## config.mk

```make
export PLATFORM = ihp-sg13g2
export DESIGN_NAME = uart_tx_frame
export DESIGN_NICKNAME = d
export VERILOG_FILES = /design/src/rtl/uart_tx_frame_pkg.sv /design/src/rtl/uart_tx_frame_serializer.sv /design/src/rtl/uart_tx_frame.sv
export SDC_FILE = /design/constraint.sdc
export NUM_CORES = 1
export LEC_CHECK = 0
export ABC_AREA = 1
export BUFFER_PORTS_ARGS = -buffer_cell sg13g2_buf_2
export CAP_MARGIN = 20
export CORE_ASPECT_RATIO = 0.75
export CORE_MARGIN = 20
export CORE_UTILIZATION = 35
export CTS_BUF_LIST = sg13g2_buf_8
export DETAILED_ROUTE_END_ITERATION = 12
export GPL_ROUTABILITY_DRIVEN = 0
export GPL_TIMING_DRIVEN = 0
export SYNTH_ARGS = -nofsm -noshare
export SYNTH_HDL_FRONTEND = slang
export SYNTH_SLANG_ARGS = --single-unit
```

## constraint.sdc

```tcl
create_clock -name CLK -period 1.1 [get_ports CLK]
set_input_delay 0.11 -clock CLK [delete_from_list [all_inputs] [get_ports CLK]]
set_output_delay 0.11 -clock CLK [all_outputs]
set_load 0.01 [all_outputs]
```

## src/rtl/uart_tx_frame_pkg.sv

```systemverilog
// Shared UART encodings: FSM states and parity types,
// common to the transmitter and the receiver.
package uart_tx_frame_pkg;

  typedef enum logic [2:0] {
    IDLE   = 3'd0,
    START  = 3'd1,
    DATA   = 3'd2,
    PARITY = 3'd3,
    STOP   = 3'd4
  } tx_state_e;

  typedef enum logic {
    PAR_EVEN = 1'b0,
    PAR_ODD  = 1'b1
  } par_type_e;

  // Even parity is the XOR of the data bits; odd is its complement.
  function automatic logic par_bit(
    input logic data_xor,
    input logic ptype
  );
    return data_xor ^ (ptype == PAR_ODD);
  endfunction

endpackage

```

## src/rtl/uart_tx_frame_serializer.sv

```systemverilog
// Load/shift register and bit counter for the UART transmitter.
// Presents the current and next data bit so TX_OUT can stay registered.
module uart_tx_serializer
  import uart_tx_frame_pkg::*;
#(
  parameter int DATA_WIDTH = 8
) (
  input  logic                  CLK,
  input  logic                  RST,
  input  logic                  load_i,
  input  logic                  shift_i,
  input  logic [DATA_WIDTH-1:0] data_i,
  output logic                  cur_bit_o,
  output logic                  nxt_bit_o,
  output logic                  last_o
);

  localparam int CW =
    (DATA_WIDTH > 1) ? $clog2(DATA_WIDTH) : 1;
  localparam logic [CW-1:0] CNT_LAST = CW'(DATA_WIDTH - 1);

  logic [DATA_WIDTH-1:0] sr_q, sr_d, sr_shr;
  logic [CW-1:0]         cnt_q, cnt_d;

  assign sr_shr    = sr_q >> 1;
  assign cur_bit_o = sr_q[0];
  assign nxt_bit_o = sr_shr[0];
  assign last_o    = (cnt_q == CNT_LAST);

  always_comb begin
    sr_d  = sr_q;
    cnt_d = cnt_q;
    unique case (1'b1)
      load_i: begin
        sr_d  = data_i;
        cnt_d = '0;
      end
      shift_i: begin
        sr_d  = sr_shr;
        cnt_d = last_o ? '0 : cnt_q + 1'b1;
      end
      default: ;
    endcase
  end

  always_ff @(posedge CLK or negedge RST) begin
    if (!RST) begin
      sr_q  <= '0;
      cnt_q <= '0;
    end else begin
      sr_q  <= sr_d;
      cnt_q <= cnt_d;
    end
  end

endmodule

```

## src/rtl/uart_tx_frame.sv

```systemverilog
// UART transmitter: start, LSB-first data, optional parity, one stop,
// each bit OVERSAMPLE clocks; back-to-back frames with no idle gap.
module uart_tx_frame
  import uart_tx_frame_pkg::*;
#(
  parameter int DATA_WIDTH = 8,
  parameter int OVERSAMPLE = 8
) (
  input  logic                  CLK,
  input  logic                  RST,
  input  logic [DATA_WIDTH-1:0] P_Data,
  input  logic                  Data_Valid,
  input  logic                  Parity_Enable,
  input  logic                  Parity_Type,
  output logic                  TX_OUT,
  output logic                  Busy
);

  localparam int EW =
    (OVERSAMPLE > 1) ? $clog2(OVERSAMPLE) : 1;
  localparam logic [EW-1:0] EDGE_LAST = EW'(OVERSAMPLE - 1);

  tx_state_e     state_q;
  logic [EW-1:0] edge_q;
  logic          tx_q;
  logic          busy_q;
  logic          par_en_q;
  logic          par_q;

  logic edge_last;
  logic accept;
  logic shift;
  logic cur_bit;
  logic nxt_bit;
  logic last_bit;

  assign edge_last = (edge_q == EDGE_LAST);
  assign shift     = (state_q == DATA) & edge_last;
  // Accept in IDLE, or on the last stop cycle for gapless chaining.
  assign accept    = Data_Valid &
                     ((state_q == IDLE) |
                      ((state_q == STOP) & edge_last));

  uart_tx_serializer #(
    .DATA_WIDTH(DATA_WIDTH)
  ) u_ser (
    .CLK       (CLK),
    .RST       (RST),
    .load_i    (accept),
    .shift_i   (shift),
    .data_i    (P_Data),
    .cur_bit_o (cur_bit),
    .nxt_bit_o (nxt_bit),
    .last_o    (last_bit)
  );

  always_ff @(posedge CLK or negedge RST) begin
    if (!RST) begin
      state_q  <= IDLE;
      edge_q   <= '0;
      tx_q     <= 1'b1;
      busy_q   <= 1'b0;
      par_en_q <= 1'b0;
      par_q    <= 1'b0;
    end else begin
      edge_q <= edge_last ? '0 : edge_q + 1'b1;
      if (accept) begin
        state_q  <= START;
        edge_q   <= '0;
        tx_q     <= 1'b0;
        busy_q   <= 1'b1;
        par_en_q <= Parity_Enable;
        par_q    <= par_bit(^P_Data, Parity_Type);
      end else begin
        unique case (state_q)
          IDLE: begin
            edge_q <= '0;
            tx_q   <= 1'b1;
            busy_q <= 1'b0;
          end
          START: if (edge_last) begin
            state_q <= DATA;
            tx_q    <= cur_bit;
          end
          DATA: if (edge_last) begin
            if (!last_bit) begin
              tx_q <= nxt_bit;
            end else if (par_en_q) begin
              state_q <= PARITY;
              tx_q    <= par_q;
            end else begin
              state_q <= STOP;
              tx_q    <= 1'b1;
            end
          end
          PARITY: if (edge_last) begin
            state_q <= STOP;
            tx_q    <= 1'b1;
          end
          STOP: if (edge_last) begin
            state_q <= IDLE;
            tx_q    <= 1'b1;
            busy_q  <= 1'b0;
          end
          default: begin
            state_q <= IDLE;
            edge_q  <= '0;
            tx_q    <= 1'b1;
            busy_q  <= 1'b0;
          end
        endcase
      end
    end
  end

  assign TX_OUT = tx_q;
  assign Busy   = busy_q;

endmodule

```

Word-level counts from Yosys, hierarchy flattened
Index checks and enable logic that the tools add are counted.

Reductions and logical operators: 9. Add/subtract/negate cells: 2. Multiplexer cells: 24. Bitwise gates (word level): 5. Eq/ne operators: 14.

Operators with widths (number): $mux W3 (11); $pmux W8 S2 (1); $ne A3 B3 Y1 const B (5); $pmux W3 S5 (1); $eq A3 B3 Y1 const B (3); $mux W1 (8); $reduce_xor A8 Y1 (1); $add A3 B1 Y3 const B (2); $eq A3 B2 Y1 const B (2); $pmux W3 S2 (1); $reduce_and A6 Y1 (1); $reduce_or A4 Y1 (1); $and A1 B1 Y1 (3); $eq A3 B1 Y1 const B (1); $logic_not A3 Y1 (1); $ne A3 B1 Y1 const B (1); $pmux W1 S3 (1); $reduce_and A3 Y1 (1); $reduce_or A3 Y1 (1); $ne A2 B1 Y1 const B (1); $ne A2 B2 Y1 const B (1); $pmux W1 S2 (1); $reduce_and A2 Y1 (1); $reduce_bool A2 Y1 (1); other kinds (3) (3).

Flip-flop bits (word level): 21. Word-level logic and storage cells: 62.

Longest topological paths before layout
Gate-level depths: netlist of the first run.

Depth after elaboration: 6. Gate-level depth with buffers: 9. Mapped depth without buffers: 8.

Modules after synthesis
A second synthesis of the first run with hierarchy kept.

Cell total of the unflattened synthesis: 139. Area, all modules: 2068.4 µm².

Modules (own cells, without submodules): uart_tx_frame (instances 1, area an instance 1123.1 µm², seq. area each 489.9 µm², cells an instance 81); uart_tx_serializer (instances 1, area an instance 945.3 µm², seq. area each 538.9 µm², cells an instance 58).

Worst setup path before layout of the first run
No wires, ideal clock.

Kind: register -> register. Start point: register state_q[2]. End point: register u_ser.sr_q[6]. Period minus slack after synthesis: 0.920 ns. Setup slack: 0.180 ns. Stages on the path, launching flop included: 9. Data required time: 0.979 ns. Arrival: 0.799 ns. Cells stage by stage: dfrbpq_1 nor2_2 nand2_2 nor2_2 nor2_2 inv_4 buf_8 nor2_2 a21oi_2.

Cells in the longest elaborated chain, start to end: 5.

RTL lines: start: declaration (line uart_tx_frame.sv:23) `tx_state_e state_q;`; start signal: assignment (line uart_tx_frame.sv:59) `state_q <= IDLE;`; start signal: assignment (line uart_tx_frame.sv:68) `state_q <= START;`; start signal: assignment (line uart_tx_frame.sv:82) `state_q <= DATA;`; $eq A3 B3 Y1 (line uart_tx_frame.sv:42) `((state_q == STOP) & edge_last));`; $and A1 B1 Y1 (line uart_tx_frame.sv:42); $or A1 B1 Y1 (line uart_tx_frame.sv:41) `((state_q == IDLE) |`; $and A1 B1 Y1 (line uart_tx_frame.sv:40) `assign accept = Data_Valid &`; $pmux W8 S2 / $reduce_bool A2 Y1 (equally long branches); end signal: assignment (line uart_tx_frame_serializer.sv:51) `sr_q <= sr_d;`; end: declaration (line uart_tx_frame_serializer.sv:22) `logic [DATA_WIDTH-1:0] sr_q, sr_d, sr_shr;`.

Parallel ways exist; a longest one is shown, timed or not. A chain may end at the register's enable or synchronous reset.

Worst setup path in the final report of the first run
Start point: register edge_q[0]. End point: register u_ser.sr_q[6].

Cells in the longest elaborated chain, start to end: 5.

RTL lines: start: declaration (line uart_tx_frame.sv:24) `logic [EW-1:0] edge_q;`; start signal: assignment (line uart_tx_frame.sv:66) `edge_q <= edge_last ? '0 : edge_q + 1'b1;`; $eq A3 B3 Y1 (*) (line uart_tx_frame.sv:37) `assign edge_last = (edge_q == EDGE_LAST);`; $and A1 B1 Y1 (line uart_tx_frame.sv:42); $or A1 B1 Y1 (line uart_tx_frame.sv:41); $and A1 B1 Y1 (line uart_tx_frame.sv:40); $pmux W8 S2 / $reduce_bool A2 Y1 (equally long branches).

Mark *: on every way between the ends. The rest lies on a longest branch, timed or not.

==> results of run 1 <==
==> layer usage <==
layer / routed length (um) / track usage / share of wire / up-vias
Metal5: 0 / 0 / 0 / -
Metal3: 1658 / 0.06771 / 0.44 / 17
Metal4: 83 / 0 / 0.022 / 0
Metal2: 2020 / 0.09705 / 0.54 / 463
Metal1: - / - / - / 540
==> metrics by stage <==
| step | setup WS (ns) | TNS (ns) | power (mW) |
|---|---|---|---|
| final | 0.06436 | 0 | 2.867 |
| after global routing | -0.03856 | -0.1003 | 3.035 |
| after CTS | 0.01406 | 0 | 2.792 |
| after detailed placement | -0.2627 | -1.828 | 2.201 |
| after global placement | 0.04120 | 0 | 2.160 |
| after floorplan | 0.1800 | 0 | 2.008 |
==> how the worst max path moves through the flow <==
stage	endpoint	startpoint	cells past startpoint
global route	state_q[2]	u_ser.cnt_q[0]	6
CTS	u_ser.sr_q[5]	edge_q[0]	9
floorplan	u_ser.sr_q[6]	state_q[2]	8
detailed placement	u_ser.sr_q[6]	state_q[2]	9
finish	u_ser.sr_q[6]	edge_q[0]	11
global placement	u_ser.sr_q[6]	edge_q[0]	9
==> report_power, final <==
part	switching, mW	internal [mW]
sequential	0.108	1.44
clock	0.206	0.343
combinational	0.410	0.356
total	0.724	2.14
==> cell families (layout without fill, tap and decap cells) <==
kind of cell,after synthesis,after routing,synth area share
AOI/OAI and AO/OA,30,30,0.1363
xor gates and xnor gates,9,9,0.06250
buffers and inverters,22,61,0.07726
DFF,21,21,0.4922
and+or+nand+nor,57,57,0.2318
==> sequential cells by signal (all words and copies together) (netlist names) <==
name	count
u_ser.sr_q	8
edge_q	3
state_q	3
u_ser.cnt_q	3
Busy	1
TX_OUT	1
par_en_q	1
par_q	1
==> cells in the mapped netlist (all sizes together) <==
cell type,number,area share
a21o,1,0.0061
a21oi,12,0.055
a22oi,2,0.010
buf,2,0.023
dfrbpq,21,0.49
inv,20,0.055
nand2,21,0.078
nand2b,4,0.017
nand3,7,0.030
nor2,17,0.071
nor2b,5,0.022
nor3,3,0.013
o21ai,15,0.065
xnor2,7,0.049
xor2,2,0.014
==> cell type report <==
type	count	area, um2	share of cell area
Buffer	2	47.17	0.01865
Clock buffer	5	117.9	0.04663
Clock inverter	3	16.33	0.006456
Inverter	20	116.1	0.04591
Multi-Input combinational cell	96	903.6	0.3572
Sequential cell	21	1036	0.4096
Timing Repair Buffer	31	292.1	0.1155
==> worst register-to-register path: stages (launching register included) <==
cell      delay, ns
dfrbpq_2       0.20
nand2_2        0.06
nor2_2         0.09
nor2b_2        0.06
nor2_2         0.09
buf_8          0.09
nor2_2         0.04
inv_4          0.05
buf_8          0.07
buf_8          0.08
nor2_2         0.04
a21oi_2        0.05
==> what timing repair did <==
action	in CTS	in global routing
pin swaps	3	4
setup buffers	2	9
gates cloned	0	0
endpoints found under the setup margin	12	9
resized for setup	8	7
==> results.toml, run 1 <==
[run_status]
status = "finished, final reports clean"

[pwr]
ir_worst_vdd_mv = 11.73
power-per-cell-area_nw_per_um2 = 1134
p_leak_nw = 192.9

[detailed_routing]
vias = 1020
detail-route-antenna-nets = 0
firstDrtPassIters = 4
drt_iter0_drc = 53
wl_per_cell_um = 21.13
wl_um = 3762
vias_per_cell = 5.730
drc = 0

[clock_network]
htreeDepth = 2
tritoncts = "built"
clk_root_buffer_cell = "buf_8"
hold_buffers = 0
numCtsBuffers = 5
cts.sinks = 21
clkLatencyLatePin_ns = 0.14
clk_path_buf_depth = 2
path_clk_slew_ns = 0.03

[sta]
setup_viol = 0
hold_ws_ns = 0.1437
layout_min_cycle_time_ns = 1.036
max_freq_ghz = 0.9656
finalMaxSlewViolations = 0
worst_pin_slew_ns = 0.2411
hold_violations = 0
fin_crit_sh = 0.9415
skew_ns = 0.002388
slew_headroom = 0.9038
drv_fanout = 0

[yosys]
synth_cell_type_count = 19
ys_seq_elements = 21
synth_nets = 152
yosysSeqAreaShare = 0.4922
syn_area_per_cell_um2 = 15.04
syn_inst = 139
netlist_area_um2 = 2090
yosysWarnings = 1

[grt]
overflow = 0
grt_max_degree = 9
grt_pass1_wl_um = 6120
antenna_found_initial = 0
grtUsageTotal = 0.04034
grt_pass1_vias = 1042

[finish]
final_cell_mix = "21 x inv_1, 18 x nand2_1, 17 x dfrbpq_1"
layout_commonest_cell = "inv_1"
diodes = 0
syn_to_final_growth_pct = 21.01
final_util = 0.4709
instances_no_fill = 178
nNetsFinal = 190
drive_gt1_frac = 0.2416
fillers = 321
final_area_um2 = 2529

[floorplanning]
die-height_um = 106.9
initial_core_util = 0.3892
die_area_um2 = 13820
nWellTaps = 0
core_area_um2 = 5371
rows = 16
pin_count = 15
die-width_um = 129.2

[setup_path]
reg2reg_slack_ns = 0.06
crit_path_end_kind = "flip-flop"
r2r_cells = 11
cp_max_fo = 8
critPathTopFamily = "simple AND/OR/NAND/NOR gates"
critPathMaxStageDelay_ns = 0.20
worstPathRequired_ns = 1.12
crit_arrival_ns = 1.06
reg2reg_from = "edge_q[0]"
start_kind = "flip-flop"
critPathMostFrequentCell = "nor2_2"
path_cells = "nand2_2 -> nor2_2 -> nor2b_2 -> nor2_2 -> buf_8 -> nor2_2 -> inv_4 -> buf_8 -> buf_8 -> nor2_2 -> a21oi_2"
timing.critical_path.buf_inv = 4
crit_path_top_delay_cell = "dfrbpq_2"
criticalPathCategory = "reg -> reg"
r2r_end = "u_ser.sr_q[6]"

[placed_design]
numPortBuffers = 14
placed_cells = 159
placed_area_um2 = 2261
hpwl_um = 2759

[worst_hold_path]
holdPathStages = 3
holdCritStartpoint = "Parity_Enable"
hold_path.class = "in -> reg"
hold_end = "par_en_q"

[job]
max-cap-violations = 0
Power figures use the tool's default switching activity.
==> run 2: changes to the inputs <==
--- a/config.mk
+++ b/config.mk
@@ -15,6 +15,8 @@
 export DETAILED_ROUTE_END_ITERATION = 12
 export GPL_ROUTABILITY_DRIVEN = 0
 export GPL_TIMING_DRIVEN = 0
+export MAX_ROUTING_LAYER = Metal4
+export SLEW_MARGIN = 25
 export SYNTH_ARGS = -nofsm -noshare
 export SYNTH_HDL_FRONTEND = slang
 export SYNTH_SLANG_ARGS = --single-unit
==> run 2 against run 1 <==
Via count unchanged. Die area unchanged. Sequential power about the same. Total power up 0.14%. Clock skew about the same. Critical endpoint unchanged. Largest cell class unchanged.
==> results.toml, run 2 (synthesis gave the netlist of run 1 again) <==
[grt]
overflow = 0
grt_pass1_vias = 1058
antenna_found_initial = 0
grtUsageTotal = 0.05581
grt_pass1_wl_um = 6112
grt_max_degree = 9

[clock_network]
numCtsBuffers = 5
hold_buffers = 0
htreeDepth = 2
cts.sinks = 21
tritoncts = "built"
clk_path_buf_depth = 2
clk_root_buffer_cell = "buf_8"
path_clk_slew_ns = 0.03
clkLatencyLatePin_ns = 0.14

[setup_path]
crit_path_end = "u_ser.sr_q[6]"
reg2reg_slack_ns = 0.07
worstPathRequired_ns = 1.12
cp_max_fo = 8
start_kind = "flip-flop"
criticalPathCategory = "reg -> reg"
critPathLaunch = "edge_q[0]"
critPathMaxStageDelay_ns = 0.20
crit_arrival_ns = 1.05
r2r_cells = 9
crit_path_end_kind = "flip-flop"
reg2reg_from = "edge_q[0]"
path_cells = "nand2_2 -> nor2_2 -> inv_2 -> nor2_2 -> buf_8 -> buf_4 -> nand2_1 -> o21ai_1 -> a21oi_2"
r2r_end = "u_ser.sr_q[6]"
crit_path_top_delay_cell = "dfrbpq_2"
critPathMostFrequentCell = "nor2_2"

[sta]
skew_ns = 0.002852
worst_pin_slew_ns = 0.2360
drv_fanout = 0
finalMaxSlewViolations = 0
setup_slack_ns = 0.06639
slew_headroom = 0.9059
hold_violations = 0
setup_viol = 0
hold_ws_ns = 0.1453
max_freq_ghz = 0.9675
layout_min_cycle_time_ns = 1.034
fin_crit_sh = 0.9396

[floorplanning]
die-height_um = 106.9
die-width_um = 129.2
core_area_um2 = 5371
initial_core_util = 0.3892
die_area_um2 = 13820
nWellTaps = 0
rows = 16
pin_count = 15

[pwr]
ir_worst_vdd_mv = 11.72
p_leak_nw = 192.9
power-per-cell-area_nw_per_um2 = 1135

[job]
max-cap-violations = 0

[detailed_routing]
drt_iter0_drc = 57
vias = 1020
drc = 0
wl_per_cell_um = 21.19
wl_um = 3771
detail-route-antenna-nets = 0
firstDrtPassIters = 4
vias_per_cell = 5.730

[finish]
multi_input_area_um2 = 903.6
largest-register = "u_ser.sr_q"
final_cell_mix = "21 x inv_1, 18 x nand2_1, 17 x dfrbpq_1"
layout_commonest_cell = "inv_1"
drive_gt1_frac = 0.2416
seq_area_um2 = 1036
largest_reg_flops = 8
fillers = 321
diodes = 0
syn_to_final_growth_pct = 21.01
nNetsFinal = 190

[run_status]
status = "finished, final reports clean"

[placed_design]
post-place-ws_ns = -0.2627
hpwl_um = 2759
numPortBuffers = 14

[worst_hold_path]
hold_path.class = "in -> reg"
holdCritStartpoint = "Parity_Enable"
-- run 2: worst max-delay path, delay by kind of cell, from the launching register on --
kind | cells | cell delay, ns
simple gates | 4 | 0.31
buf+inv | 3 | 0.27
flops | 1 | 0.20
compound gates | 2 | 0.14
-- run 2: how the worst min path moves through the flow --
stage / endpoint / slack, ns / depth (start not counted)
finish: par_en_q / 0.15 / 3
CTS: par_en_q / 0.14 / 3
global route: par_en_q / 0.15 / 3
floorplan: Busy / 0.21 / 0
detailed placement: u_ser.sr_q[3] / 0.28 / 2
global placement: par_en_q / 0.28 / 3
-- run 2: final cells by class --
cell class,count,share of cell area
plain buffers,2,0.01865
flip-flops and latches,21,0.4096
clock buffers,5,0.04663
inverters,20,0.04591
multi-input cells,96,0.3572
repair buffers,31,0.1155
clock inverters,3,0.006456
-- run 2: routing by layer --
metal,vias to the layer above,wire length [um],global-route usage,share of wire
Metal1,540,-,-,-
Metal2,464,2011,0.09601,0.53
Metal3,16,1652,0.06771,0.44
Metal4,0,107,0,0.028
Metal5,-,0,-,0
-- run 2: timing repair --
action	4_1_cts	5_1_grt
gates cloned	0	0
resized for setup	8	7
pin swaps	3	4
setup buffers	2	9
setup endpoints to repair	12	9
-- run 2: stage by stage --
step                      cell area, um2  TNS [ns]  cells  power, mW  utilization
final                               2529         0    178      2.871       0.4709
after global placement              2217         0    153      2.160       0.4128
after global routing                2529  -0.09674    178      3.033       0.4709
after CTS                           2444         0    169      2.792       0.4551
after floorplan                     2090         0    139      2.008            -
after detailed placement            2261    -1.828    159      2.201       0.4209
-- run 2: where the power goes --
group	switching [mW]	internal [mW]	total (mW)
combinational	0.414	0.356	0.770
sequential	0.107	1.44	1.55
clock	0.207	0.343	0.550
total	0.728	2.14	2.87
